===== src/rtl/uart_rx_ctrl_pkg.sv =====
// Shared definitions for the UART receive frame controller: state
// encoding, the legal oversampling ratios and the edge-counter wrap rule.
package uart_rx_ctrl_pkg;

    localparam int PS_W = 6;

    typedef enum logic [2:0] {
        IDLE   = 3'd0,
        START  = 3'd1,
        DATA   = 3'd2,
        PARITY = 3'd3,
        STOP   = 3'd4
    } rx_state_t;

    localparam logic [PS_W-1:0] PRESCALE_8  = 6'd8;
    localparam logic [PS_W-1:0] PRESCALE_16 = 6'd16;
    localparam logic [PS_W-1:0] PRESCALE_32 = 6'd32;

    // Last edge_cnt value before wrapping; unsupported ratios behave as 8.
    function automatic logic [PS_W-1:0] wrap_value(input logic [PS_W-1:0] prescale);
        case (prescale)
            PRESCALE_16: return 6'd15;
            PRESCALE_32: return 6'd31;
            default:     return 6'd7;
        endcase
    endfunction

endpackage


===== src/rtl/uart_rx_edge_bit_cnt.sv =====
// Oversampling tick counter: counts ticks within the current bit while a
// frame is active and wraps at the prescale-dependent limit.
module uart_rx_edge_bit_cnt
    import uart_rx_ctrl_pkg::*;
#(
    parameter int CNT_W = 6
) (
    input  logic             clk_RX,
    input  logic             rst,
    input  logic             en,
    input  logic             clr,
    input  logic [CNT_W-1:0] prescale,
    output logic [CNT_W-1:0] edge_cnt
);

    logic [CNT_W-1:0] wrap;

    assign wrap = CNT_W'(wrap_value(PS_W'(prescale)));

    // Hold at zero when idle or when the frame ends; otherwise count and wrap.
    // The >= compare recovers cleanly if prescale changes mid-frame.
    always_ff @(posedge clk_RX or negedge rst) begin
        if (!rst) begin
            edge_cnt <= '0;
        end else if (!en || clr) begin
            edge_cnt <= '0;
        end else if (edge_cnt >= wrap) begin
            edge_cnt <= '0;
        end else begin
            edge_cnt <= edge_cnt + 1'b1;
        end
    end

endmodule


===== src/rtl/uart_rx_ctrl.sv =====
// UART receive frame controller: start detection, LSB-first deserializing,
// optional parity check, stop check and registered result pulses.
// Sampler handshake: take_sample is held high while the sampler's vote is
// being formed; sampled_bit is taken only on its falling edge (the consume
// event), i.e. take_sample_d = 1 and take_sample = 0.
module uart_rx_ctrl
    import uart_rx_ctrl_pkg::*;
#(
    parameter int DATA_W = 8,
    parameter int CNT_W  = 6
) (
    input  logic              clk_RX,
    input  logic              rst,
    input  logic              RX_IN,
    input  logic [CNT_W-1:0]  prescale,
    input  logic              PAR_EN,
    input  logic              PAR_TYP,
    input  logic              sampled_bit,
    input  logic              take_sample,
    output logic [CNT_W-1:0]  edge_cnt,
    output logic              dat_samp_en,
    output logic [DATA_W-1:0] P_DATA,
    output logic              data_valid,
    output logic              par_err,
    output logic              stp_err,
    output logic              busy
);

    localparam int IDX_W = $clog2(DATA_W);

    rx_state_t         state;
    logic              take_sample_d;
    logic              consume;
    logic              cnt_clr;
    logic              par_en_l;
    logic              par_typ_l;
    logic              err;
    logic [DATA_W-1:0] shreg;
    logic [IDX_W-1:0]  bit_idx;

    assign consume = take_sample_d && !take_sample;
    assign busy    = (state != IDLE);
    // The counter restarts at zero for the next frame once this one closes.
    assign cnt_clr = consume && ((state == STOP) || ((state == START) && sampled_bit));

    uart_rx_edge_bit_cnt #(
        .CNT_W (CNT_W)
    ) u_edge_cnt (
        .clk_RX   (clk_RX),
        .rst      (rst),
        .en       (busy),
        .clr      (cnt_clr),
        .prescale (prescale),
        .edge_cnt (edge_cnt)
    );

    // Delayed strobe used to find the falling edge of take_sample.
    always_ff @(posedge clk_RX or negedge rst) begin
        if (!rst) begin
            take_sample_d <= 1'b0;
        end else begin
            take_sample_d <= take_sample;
        end
    end

    // Frame FSM with deserializer, parity/stop checks and registered pulses.
    always_ff @(posedge clk_RX or negedge rst) begin
        if (!rst) begin
            state       <= IDLE;
            dat_samp_en <= 1'b0;
            par_en_l    <= 1'b0;
            par_typ_l   <= 1'b0;
            err         <= 1'b0;
            shreg       <= '0;
            bit_idx     <= '0;
            P_DATA      <= '0;
            data_valid  <= 1'b0;
            par_err     <= 1'b0;
            stp_err     <= 1'b0;
        end else begin
            data_valid <= 1'b0;
            par_err    <= 1'b0;
            stp_err    <= 1'b0;
            case (state)
                IDLE: begin
                    if (!RX_IN) begin
                        state       <= START;
                        par_en_l    <= PAR_EN;
                        par_typ_l   <= PAR_TYP;
                        dat_samp_en <= 1'b1;
                        err         <= 1'b0;
                        bit_idx     <= '0;
                    end
                end
                START: begin
                    if (consume) begin
                        if (sampled_bit) begin
                            state       <= IDLE;
                            dat_samp_en <= 1'b0;
                        end else begin
                            state   <= DATA;
                            bit_idx <= '0;
                        end
                    end
                end
                DATA: begin
                    if (consume) begin
                        shreg   <= {sampled_bit, shreg[DATA_W-1:1]};
                        bit_idx <= bit_idx + 1'b1;
                        if (bit_idx == IDX_W'(DATA_W - 1)) begin
                            state <= par_en_l ? PARITY : STOP;
                        end
                    end
                end
                PARITY: begin
                    if (consume) begin
                        err   <= (sampled_bit != ((^shreg) ^ par_typ_l));
                        state <= STOP;
                    end
                end
                STOP: begin
                    if (consume) begin
                        if (!sampled_bit) begin
                            stp_err <= 1'b1;
                        end else if (err) begin
                            par_err <= 1'b1;
                        end else begin
                            P_DATA     <= shreg;
                            data_valid <= 1'b1;
                        end
                        state       <= IDLE;
                        dat_samp_en <= 1'b0;
                    end
                end
                default: begin
                    state       <= IDLE;
                    dat_samp_en <= 1'b0;
                end
            endcase
        end
    end

endmodule


===== config.mk =====
export PLATFORM = ihp-sg13g2
export DESIGN_NAME = uart_rx_ctrl
export DESIGN_NICKNAME = d
export VERILOG_FILES = /design/src/rtl/uart_rx_ctrl_pkg.sv /design/src/rtl/uart_rx_edge_bit_cnt.sv /design/src/rtl/uart_rx_ctrl.sv
export SDC_FILE = /design/constraint.sdc
export NUM_CORES = 1
export LEC_CHECK = 0
export BUFFER_PORTS_ARGS = -buffer_cell sg13g2_buf_2
export CAP_MARGIN = 0
export CORE_ASPECT_RATIO = 0.9
export CORE_MARGIN = 25
export CORE_UTILIZATION = 55
export DETAILED_ROUTE_END_ITERATION = 6
export HOLD_SLACK_MARGIN = 0.05
export PLACE_DENSITY = 0.9
export REMOVE_ABC_BUFFERS = 1
export SYNTH_ARGS = -nofsm -noshare
export SYNTH_HDL_FRONTEND = slang
export SYNTH_SLANG_ARGS = --single-unit

===== constraint.sdc =====
create_clock -name clk_RX -period 1.8 [get_ports clk_RX]
set_input_delay 0.18 -clock clk_RX [delete_from_list [all_inputs] [get_ports clk_RX]]
set_output_delay 0.18 -clock clk_RX [all_outputs]
set_load 0.1 [all_outputs]

**After elaboration in Yosys (flattened, before gate mapping)**

Cells that the tools add are included.

- Muxes and demuxes: 36
- Bitwise gates (word level): 4
- Add/sub/neg operators: 2
- Equal/unequal tests: 16
- Magnitude comparators: 1
- Reductions and logical operators: 20

Operator list:

| kind | count |
|---|---|
| $mux 3 | 11 |
| $mux 1 | 17 |
| $ne 2x2->1 const B | 8 |
| $pmux 3 s5 | 1 |
| $mux 6 | 2 |
| $pmux 5 s2 | 1 |
| $reduce_and 5->1 | 2 |
| $pmux 3 s3 | 1 |
| $reduce_xor 8->1 | 1 |
| $add 6x1->6 const B | 1 |
| $eq 3x2->1 const B | 2 |
| $eq 3x3->1 const B | 2 |
| $eq 6x5->1 const B | 1 |
| $eq 6x6->1 const B | 1 |
| $ge 6x5->1 | 1 |
| $reduce_and 6->1 | 1 |
| $reduce_bool 3->1 | 2 |
| $pmux 1 s4 | 1 |
| $reduce_and 2->1 | 2 |
| $reduce_and 4->1 | 1 |
| $add 3x1->3 const B | 1 |
| $eq 3x1->1 const B | 1 |
| $logic_and 1x1->1 | 3 |
| $logic_not 3->1 | 1 |
| other kinds (10) | 14 |

- Input port bits: 13
- Output and inout port bits: 19
- Word-level logic and storage cells: 92
- Register bits: 36

**Depth between registers and ports, before layout**

Gate-level depths: netlist (run 1).

- Depth after elaboration: 6
- Gate-level depth with buffers: 6
- Mapped depth without buffers: 5

**By module**

From an unflattened synthesis (run 1), not the netlist that was laid out.

- Cells, all modules: 152
- Area total of the unflattened synthesis: 3126.1 um^2

Modules (own cells, without submodules):

| module | cells each | times used | area each (um^2) | seq. area each (um^2) |
|---|---|---|---|---|
| uart_rx_ctrl | 122 | 1 | 2616.3 | 1469.7 |
| uart_rx_edge_bit_cnt | 30 | 1 | 509.8 | 244.9 |

**Least setup slack after synthesis (run 1)**

Ideal clock, no wire load.

- Kind: reg2reg
- Start: register state[2]
- End: register par_typ_l
- Arrival: 1.268 ns
- Period minus slack after synthesis: 1.390 ns
- Setup slack: 0.410 ns
- Stages on the path, launching flop included: 5
- Required time: 1.678 ns
- Path through: dfrbpq_1 -> or2_1 -> nand2b_1 -> nor2_2 -> mux2_1

- Longest elaborated chain between the ends: 2

Ends and longest elaborated chain:

| item | line | RTL |
|---|---|---|
| start: declaration | uart_rx_ctrl.sv:31 | `rx_state_t state;` |
| start signal: assignment | uart_rx_ctrl.sv:111 | `state <= par_en_l ? PARITY : STOP;` |
| $logic_not 3->1 | uart_rx_ctrl.sv:84 | `case (state)` |
| $reduce_and 2->1 (no line) | - |  |
| end signal: assignment | uart_rx_ctrl.sv:72 | `par_typ_l <= 1'b0;` |
| end signal: assignment | uart_rx_ctrl.sv:89 | `par_typ_l <= PAR_TYP;` |
| end: declaration | uart_rx_ctrl.sv:36 | `logic par_typ_l;` |

No other way between the ends.
A chain may end at the register's enable or synchronous reset.

**Worst setup path after layout (run 1)**

- Start: register state[1]
- End: output port busy

- Longest elaborated chain between the ends: 1

Ends and longest elaborated chain:

| item | line | RTL |
|---|---|---|
| $reduce_bool 3->1 | uart_rx_ctrl.sv:42 | `assign busy = (state != IDLE);` |
| end: declaration | uart_rx_ctrl.sv:26 | `output logic busy` |

No other way between the ends.

==> results.sh, run 1 <==
export IMPL_power_density_nw_per_um2=715
export IMPL_finalHoldViolations=0
export IMPL_antenna_found_initial=0
export IMPL_fin_crit_sh_pct=68.1
export IMPL_worstPathRequired_ps=1620
export IMPL_root_buffer="buf_4"
export IMPL_routed_wl_um=5360
export IMPL_drv_fanout=0
export IMPL_core_rowCount=18
export IMPL_yosysTopAreaCell="dfrbpq_1"
export IMPL_cp_max_fo=7
export IMPL_crit_type="flip-flop to output port"
export IMPL_status="complete, no violations"
export IMPL_synth_distinct_cells=28
export IMPL_syn_area_um2=3010
export IMPL_maxSlewViolCount=0
export IMPL_routedWlPerCell_um=27.0
export IMPL_ys_flop_type="dfrbpq_1"
export IMPL_initial_utilization_pct=57.3
export IMPL_grt_overflow=0
export IMPL_synth_seq_cells=35
export IMPL_dp_cells=184
export IMPL_wl_metal3_um=2330
export IMPL_grt_max_degree=9
export IMPL_reg2reg_depth=5
export IMPL_fmax_mhz=816
export IMPL_fin_area_um2=3450
export IMPL_r2r_end="P_DATA[1]"
export IMPL_internal_power_w=0.00171
export IMPL_ys_warn_count=1
export IMPL_skew_ps=6.71
export IMPL_grt_pass1_wl_um=8520
export IMPL_instances_no_fill=198
export IMPL_max_slew_margin_rel_pct=90.7
export IMPL_cts_max_level=3
export IMPL_cts_buffers=9
export IMPL_dieArea_um2=15400
export IMPL_top_layer="Metal4"
export IMPL_path_clk_slew_ps=40
export IMPL_syn_inst=150
export IMPL_grt_pass1_vias=1314
export IMPL_nets=208
export IMPL_post_cts_setup_buffer_count=0
export IMPL_wl_metal4_um=155
export IMPL_max_cap_viol_count=0
export IMPL_p_sw_w=0.000754
export IMPL_core_area_um2=5260
export IMPL_die_y_um=120
export IMPL_crit_path_start_kind="flip-flop"
export IMPL_critPathMaxStageDelay_ps=240
export IMPL_antenna_left=0
export IMPL_finalSetupViolCount=0
export IMPL_rsz0062_at_grt="false"
export IMPL_grt_total_usage_pct=5.31
export IMPL_finalSetupTns_ps=0
export IMPL_drt_first_pass_iters=4
export IMPL_leakagePower_nw=133
export IMPL_synth_mux_area_share_pct=12.0
export IMPL_endpoint_kind="output port"
export IMPL_ff_latch_area_um2=1710
export IMPL_synth_area_per_cell_um2=20.1
export IMPL_worst_slew_pin_slew_ps=234
export IMPL_dpl_hpwl_um=4160
export IMPL_synth_comb_area_leader="simple AND/OR/NAND/NOR gates"
export IMPL_wl_metal2_um=2870
export IMPL_fill_cells=251
export IMPL_io_pins=32
export IMPL_combPwrFrac_pct=29.4
export IMPL_clk_latency_ps=220
export IMPL_crit_chain="buf_1, inv_1, nand2b_1, buf_2"
export IMPL_synthXorXnorAreaFrac_pct=6.27
export IMPL_peakVddDrop_mv=9.95
export IMPL_hold_buffers=0
export IMPL_drive_gt1_share_pct=23.2
export IMPL_clockBufferDepth=2
export IMPL_switching_share_pct=30.5
export IMPL_drtIter0Drc=66
export IMPL_placement_io_buffers=30
export IMPL_worst_ep_arrival_time_ps=1040
export IMPL_drc_errors=0
export IMPL_multiInputGateArea_um2=1210
export IMPL_synth_top_area_share_pct=56.9
export IMPL_period_minus_slack_ps=1220
export IMPL_p_clk_share_pct=15.2
export IMPL_rrSetupSlack_ps=590
export IMPL_cts_tree="built"
export IMPL_slowest_stage="dfrbpq_1"
export IMPL_area_growth_pct=14.6
export IMPL_vias_per_cell=6.16
export IMPL_place_area_um2=3290
export IMPL_hp_class="input pin to flip-flop"
export IMPL_crit_start="state[1]"
export IMPL_fp_dieW_um=128
export IMPL_synth_compound_area_share_pct=7.05
export IMPL_synthSimpleGateAreaFrac_pct=14.9
export IMPL_synth_area_leaders="dfrbpq_1 57%, mux2_1 12%, xnor2_1 4.3%"
export IMPL_crit_end="busy"
export IMPL_seqPwrFrac_pct=55.4
export IMPL_crit_cells=4
export IMPL_nWellTaps=0
export IMPL_clkSinkCount=35
export IMPL_antenna_cells=0
export IMPL_critical_path_top_delay_family="buffers and inverters"
export IMPL_cts_resized=0
export IMPL_synth_seq_area_share_pct=56.9
export IMPL_gp_congestion=0.534
export IMPL_crit_buf_inv=3
export IMPL_vias=1219
export IMPL_r2r_start="state[1]"
## synthesized netlist by cell type (2+ instances only)
library cell and instances:
nand2b_1 3, xor2_1 4, xnor2_1 9, inv_1 5
or2_1 2, nand2_1 6, nor3_1 9, nor2b_1 2
buf_2 2, o21ai_1 9, nor2_2 2, a21oi_1 9
a21o_1 3, mux2_1 20, nand3_1 2, nand2b_2 2
nor2_1 16, dfrbpq_1 35
## cell usage in the layout (no fill, tap or decap), drive strengths merged
| cell type | synthesis | layout |
|---|---|---|
| or4 | 1 | 1 |
| tielo | 1 | 1 |
| nand3b | 1 | 1 |
| nor3 | 10 | 10 |
| nor2b | 2 | 2 |
| nand2b | 5 | 5 |
| dfrbpq | 35 | 35 |
| nor2 | 18 | 18 |
| xor2 | 4 | 4 |
| or2 | 2 | 2 |
| xnor2 | 9 | 9 |
| nor4 | 1 | 1 |
| nand4 | 1 | 1 |
| mux2 | 20 | 20 |
| a21o | 3 | 3 |
| nand2 | 7 | 7 |
| nand3 | 2 | 2 |
| o21ai | 9 | 9 |
| buf | 4 | 47 |
| a22oi | 1 | 1 |
| inv | 5 | 10 |
| a21oi | 9 | 9 |
## through the flow
step | setup WS (ps) | util (%) | power (W) | hold WS (ps)
finish | 575 | 65.7 | 0.00247 | 74.6
global route | 466 | 65.7 | 0.00258 | 55.1
CTS | 561 | 65.7 | 0.00248 | 67.0
detailed placement | 570 | 62.7 | 0.00210 | 286
global placement | 635 | 62.7 | 0.00208 | 287
floorplan | 362 | - | 0.00193 | 212
## metal layers
layer | vias to the layer above | global-route usage (%)
Metal5 | - | 0
Metal4 | 0 | 0
Metal3 | 35 | 8.25
Metal2 | 551 | 13.6
Metal1 | 633 | -
## registers in the layout, indices dropped and copies added, names as in the netlist
name and count:
take_sample_d 1, par_err 1, P_DATA 8, dat_samp_en 1, par_en_l 1, err 1
par_typ_l 1, data_valid 1, shreg 8, stp_err 1, u_edge_cnt.edge_cnt 5, bit_idx 3
state 3
## layout make-up
cell class / instances / share of cell area, %
sequential: 35 / 49.7
tie: 1 / 0.210
timing repair buffer: 38 / 9.62
multi-input combinational: 105 / 35.2
inverter: 5 / 0.788
clock buffer: 9 / 3.78
clock inverter: 5 / 0.788
## logic make-up (layout without fill, tap and decap cells)
kind of cell,Yosys count,in the layout
AND/OR/NAND/NOR,50,50
AO/OA/AOI/OAI,22,22
buffers and inverters,9,57
flip-flops,35,35
multiplexers,20,20
other,1,1
XOR/XNOR,13,13
## power by group through the flow
stage / sequential, W / clock (W) / combinational [W]
6_report: 0.00137 / 0.000375 / 0.000727
5_1_grt: 0.00139 / 0.000410 / 0.000787
4_1_cts: 0.00137 / 0.000382 / 0.000728
3_5_place_dp: 0.00138 / 0 / 0.000724
3_3_place_gp: 0.00137 / 0 / 0.000710
2_1_floorplan: 0.00153 / 0 / 0.000402
## worst min-delay path by stage
| stage | from | end | depth (start not counted) |
|---|---|---|---|
| after floorplan | take_sample | take_sample_d | 0 |
| after global placement | take_sample | take_sample_d | 1 |
| after detailed placement | err | par_err | 2 |
| after CTS | take_sample | take_sample_d | 1 |
| after global routing | take_sample | take_sample_d | 1 |
| final | take_sample | take_sample_d | 1 |
No activity file was read; power rests on OpenSTA's default activity.
==> run 2: changes to the inputs <==
clock period = 1.21 ns   (was 1.8 ns; I/O delays follow)
==> run 2 against run 1 <==
Wire length is 1.6% higher. Global-route usage is 0.11 points lower. First-iteration DRC count increased by 4.5%. Combinational power rose by 51%. Clock power increased by 47%. Sequential power rose by 50%. Die area is the same. Clock skew decreased by 4.1 ps. Power up 50%.
==> results.sh, run 2 (synthesis results as in run 1) <==
export IMPL_grt_max_degree=9
export IMPL_skew_ps=2.60
export IMPL_routed_wl_um=5440
export IMPL_root_buffer="buf_4"
export IMPL_antenna_found_initial=0
export IMPL_dp_cells=187
export IMPL_io_pins=32
export IMPL_worstPathRequired_ps=1310
export IMPL_initial_utilization_pct=57.3
export IMPL_finalHoldViolations=0
export IMPL_fmax_mhz=859
export IMPL_drv_fanout=0
export IMPL_drtIter0Drc=69
export IMPL_reg_top3="P_DATA (8), shreg (8), u_edge_cnt.edge_cnt (5)"
export IMPL_grt_total_usage_pct=5.19
export IMPL_holdPathStages=2
export IMPL_fp_dieW_um=128
export IMPL_crit_chain="dlygate4sd3_1, buf_2, nand3b_1, nor3_1, buf_1, mux2_1"
export IMPL_cts_max_level=3
export IMPL_antenna_cells=0
export IMPL_r2r_start="state[1]"
export IMPL_mostFrequentLayoutCell="dfrbpq_1"
export IMPL_drc_errors=0
export IMPL_critPathMaxStageDelay_ps=360
export IMPL_area_growth_pct=17.0
export IMPL_nWellTaps=0
export IMPL_worst_slew_pin_slew_ps=230
export IMPL_endpoint_kind="flip-flop"
export IMPL_setup_ws_ps=45.3
export IMPL_rsz0062_at_grt="false"
export IMPL_slowest_stage="dlygate4sd3_1"
export IMPL_rrSetupSlack_ps=90
export IMPL_cp_max_fo=4
export IMPL_drt_first_pass_iters=4
export IMPL_period_minus_slack_ps=1160
export IMPL_crit_path_start_kind="input pin"
export IMPL_vias_per_cell=6.08
export IMPL_fin_crit_sh_pct=96.3
export IMPL_post_cts_setup_buffer_count=0
export IMPL_crit_start="take_sample"
export IMPL_finalSetupViolCount=0
export IMPL_core_area_um2=5260
export IMPL_dp_slack_ps=101
export IMPL_cts_buffers=9
export IMPL_cts_tree="built"
export IMPL_crit_type="input pin to flip-flop"
export IMPL_final_cell_mix="35 x dfrbpq_1, 32 x buf_2, 20 x mux2_1"
export IMPL_max_slew_margin_rel_pct=90.8
export IMPL_drive_gt1_share_pct=23.0
export IMPL_holdPathEnd="stp_err"
export IMPL_placement_io_buffers=30
export IMPL_clk_latency_ps=220
export IMPL_power_density_nw_per_um2=1050
export IMPL_clkSinkCount=35
export IMPL_clockBufferDepth=2
export IMPL_leakagePower_nw=130
export IMPL_die_y_um=120
export IMPL_dieArea_um2=15400
export IMPL_path_clk_slew_ps=40
export IMPL_grt_overflow=0
export IMPL_grt_pass1_wl_um=8400
export IMPL_vias=1241
export IMPL_hp_class="input pin to flip-flop"
export IMPL_core_rowCount=18
export IMPL_gp_congestion=0.523
export IMPL_grt_pass1_vias=1284
export IMPL_nets=214
export IMPL_max_cap_viol_count=0
export IMPL_status="complete, no violations"
export IMPL_worst_ep_arrival_time_ps=1260
export IMPL_peakVddDrop_mv=5.33
export IMPL_dpl_hpwl_um=4230
export IMPL_instances_no_fill=204
export IMPL_routedWlPerCell_um=26.7
export IMPL_holdWs_ps=95.8
export IMPL_maxSlewViolCount=0
export IMPL_antenna_left=0
export IMPL_r2r_end="state[0]"
export IMPL_reg2reg_depth=6
export IMPL_hold_path_startpoint="sampled_bit"
==> run 2: changes by cell type in the layout (fill, tap and decap cells not counted) <==
cell / change
buf_1: +2
buf_2: +1
dlygate4sd3_1: +3
==> run 2: worst max path at each step <==
stage	depth (start not counted)	slack, ps	endpoint
after floorplan	4	-230	par_typ_l
after global placement	6	140	state[1]
after detailed placement	5	100	P_DATA[0]
after CTS	6	20	P_DATA[0]
after global routing	6	20	P_DATA[7]
final	6	50	P_DATA[5]
==> run 2: critical path: cells and delay by family <==
family                 cells  cell delay [ps]
buffers and inverters      3              600
multiplexers               1              190
AND/OR/NAND/NOR            2              360
==> run 2: layer usage <==
layer	part of all wire, %	vias to the layer above	track usage [%]	wire length (um)
Metal1	-	647	-	-
Metal2	55	578	13.4	2990
Metal3	44	16	8.01	2390
Metal4	0.97	0	0	53
Metal5	0	-	0	0
==> run 2: layout make-up <==
type	instances	area (um^2)
clock inverters	5	27.2
flip-flops and latches	35	1710
inverters	5	27.2
multi-input cells	105	1210
tie cells	1	7.26
clock buffers	9	131
fillers	246	1730
repair buffers	44	405
==> run 2: what timing repair did <==
action	CTS	global route
endpoints found under the setup margin	0	5
endpoints found under the hold margin	1	2
hold buffers	1	2
gates resized for setup	0	1
==> run 2: stage by stage <==
stage / utilization (%) / total power [W] / setup TNS, ps / cell area, um^2
after detailed placement: 63.1 / 0.00315 / 0 / 3320
after CTS: 66.4 / 0.00370 / 0 / 3490
after global placement: 63.1 / 0.00310 / 0 / 3320
final: 67.0 / 0.00370 / 0 / 3530
after floorplan: - / 0.00287 / -1250 / 2960
after global routing: 67.0 / 0.00386 / 0 / 3530
==> run 2: report_power, final <==
group | internal [W] | switching, W | total, W
clock network | 0.000284 | 0.000267 | 0.000552
registers | 0.00189 | 0.000157 | 0.00205
logic | 0.000387 | 0.000711 | 0.00110
total | 0.00256 | 0.00114 | 0.00370
==> run 3: changes to the inputs <==
CTS_CLUSTER_SIZE = 5   (was not set)
SETUP_SLACK_MARGIN = 0.15   (was not set)
==> run 3 against run 2 <==
Utilization increased by 0.93 points. First-iteration DRC count rose by 8.7%. Critical path type is now flip-flop to output port. Power grew 2.2%. Die area unchanged. Largest cell class unchanged. Cell count rose by 0.49%.
==> results.sh, run 3 (synthesis results as in run 1) <==
export IMPL_vias=1236
export IMPL_holdPathStages=2
export IMPL_holdWs_ps=93.2
export IMPL_vias_per_cell=6.03
export IMPL_reg_top3="P_DATA (8), shreg (8), u_edge_cnt.edge_cnt (5)"
export IMPL_initial_utilization_pct=57.3
export IMPL_crit_buf_inv=1
export IMPL_core_rowCount=18
export IMPL_drt_first_pass_iters=4
export IMPL_clockBufferDepth=2
export IMPL_io_pins=32
export IMPL_crit_chain="or2_1, nand2b_2, buf_8"
export IMPL_worst_ep_arrival_time_ps=870
export IMPL_finalSetupTns_ps=0
export IMPL_grt_pass1_vias=1290
export IMPL_cts_max_level=3
export IMPL_mostFrequentLayoutCell="buf_2"
export IMPL_critical_path_top_delay_family="simple AND/OR/NAND/NOR gates"
export IMPL_wl_metal2_um=2990
export IMPL_critPathMaxStageDelay_ps=230
export IMPL_clkSinkCount=35
export IMPL_grt_pass1_wl_um=8560
export IMPL_finalSetupViolCount=0
export IMPL_dpl_hpwl_um=4230
export IMPL_rrSetupSlack_ps=240
export IMPL_antenna_left=0
export IMPL_nets=215
export IMPL_routed_wl_um=5520
export IMPL_worstPathRequired_ps=1090
export IMPL_status="complete, no violations"
export IMPL_max_slew_margin_rel_pct=90.9
export IMPL_cp_max_fo=8
export IMPL_area_growth_pct=18.7
export IMPL_postLayoutCoreUtil_pct=68.0
export IMPL_core_area_um2=5260
export IMPL_final_cell_mix="33 x buf_2, 32 x dfrbpq_1, 20 x mux2_1"
export IMPL_rsz0062_at_grt="false"
export IMPL_drv_fanout=0
export IMPL_cts_buffers=9
export IMPL_fin_crit_sh_pct=81.5
export IMPL_root_buffer="buf_4"
export IMPL_gp_congestion=0.523
export IMPL_drive_gt1_share_pct=26.8
export IMPL_hp_class="input pin to flip-flop"
export IMPL_power_density_nw_per_um2=1060
export IMPL_leakagePower_nw=129
export IMPL_drc_errors=0
export IMPL_grt_overflow=0
export IMPL_die_y_um=120
export IMPL_drtIter0Drc=75
export IMPL_nWellTaps=0
export IMPL_cts_tree="built"
export IMPL_worst_slew_pin_slew_ps=228
export IMPL_path_clk_slew_ps=40
export IMPL_reg2reg_depth=5
export IMPL_skew_ps=4.57
export IMPL_slowest_stage="dfrbpq_2"
export IMPL_crit_start="state[2]"
export IMPL_r2r_end="err"
export IMPL_fp_dieW_um=128
export IMPL_hold_path_startpoint="sampled_bit"
export IMPL_wl_metal4_um=115
export IMPL_endpoint_kind="output port"
export IMPL_grt_total_usage_pct=5.29
export IMPL_crit_path_start_kind="flip-flop"
export IMPL_grt_max_degree=9
export IMPL_placement_io_buffers=30
export IMPL_maxSlewViolCount=0
export IMPL_max_cap_viol_count=0
export IMPL_peakVddDrop_mv=7.40
export IMPL_finalHoldViolations=0
export IMPL_antenna_found_initial=0
export IMPL_finalPower_w=0.00378
export IMPL_period_minus_slack_ps=986
export IMPL_antenna_cells=0
export IMPL_clk_latency_ps=220
export IMPL_fmax_mhz=1010
export IMPL_wl_metal3_um=2410
export IMPL_holdPathEnd="stp_err"
export IMPL_routedWlPerCell_um=26.9
export IMPL_r2r_start="shreg[1]"
export IMPL_dieArea_um2=15400
export IMPL_crit_type="flip-flop to output port"
[run 3: cell count changes in the layout (fill, tap and decap cells not counted)]
cell / previous run / this run
dfrbpq_1: 35 / 32
dfrbpq_2: 0 / 3
a21oi_1: 9 / 8
a21oi_2: 0 / 1
buf_1: 9 / 8
buf_2: 32 / 33
buf_8: 0 / 1
nand2b_1: 3 / 2
nand2b_2: 2 / 3
nor3_1: 9 / 8
nor3_2: 1 / 2
[run 3: metal layers]
| metal | part of all wire (%) | global-route usage (%) | vias to the layer above |
|---|---|---|---|
| Metal5 | 0 | 0 | - |
| Metal4 | 2.1 | 0 | 0 |
| Metal3 | 44 | 8.01 | 23 |
| Metal2 | 54 | 13.8 | 562 |
| Metal1 | - | - | 651 |
[run 3: power breakdown]
group / internal [W] / switching, W
sequential: 0.00190 / 0.000159
combinational: 0.000439 / 0.000727
clock: 0.000285 / 0.000271
[run 3: layout make-up]
type                            count  area [um^2]
Sequential cell                    35         1720
Fill cell                         239         1680
Multi-Input combinational cell    105         1230
Timing Repair Buffer               45          430
Clock buffer                        9          131
Clock inverter                      5         27.2
Inverter                            5         27.2
Tie cell                            1         7.26
[run 3: worst max path at each step]
stage	end	cells past startpoint
2_1_floorplan	par_typ_l	4
3_3_place_gp	state[1]	6
3_5_place_dp	P_DATA[0]	5
4_1_cts	busy	3
5_1_grt	busy	3
6_report	busy	3
[run 3: what timing repair did]
item | in CTS | in global routing
setup endpoints to repair | 11 | 11
resized for setup | 5 | 6
pin swaps | 1 | 0
setup buffers | 1 | 0
hold endpoints to repair | 1 | 2
hold buffers | 1 | 2
gates cloned | 0 | 0
[run 3: stage by stage]
step,cell area [um^2],instances,worst slack (ps)
2_1_floorplan,2960,146,-228
6_report,3570,205,224
4_1_cts,3510,203,161
3_3_place_gp,3320,187,145
5_1_grt,3570,205,155
3_5_place_dp,3320,187,101
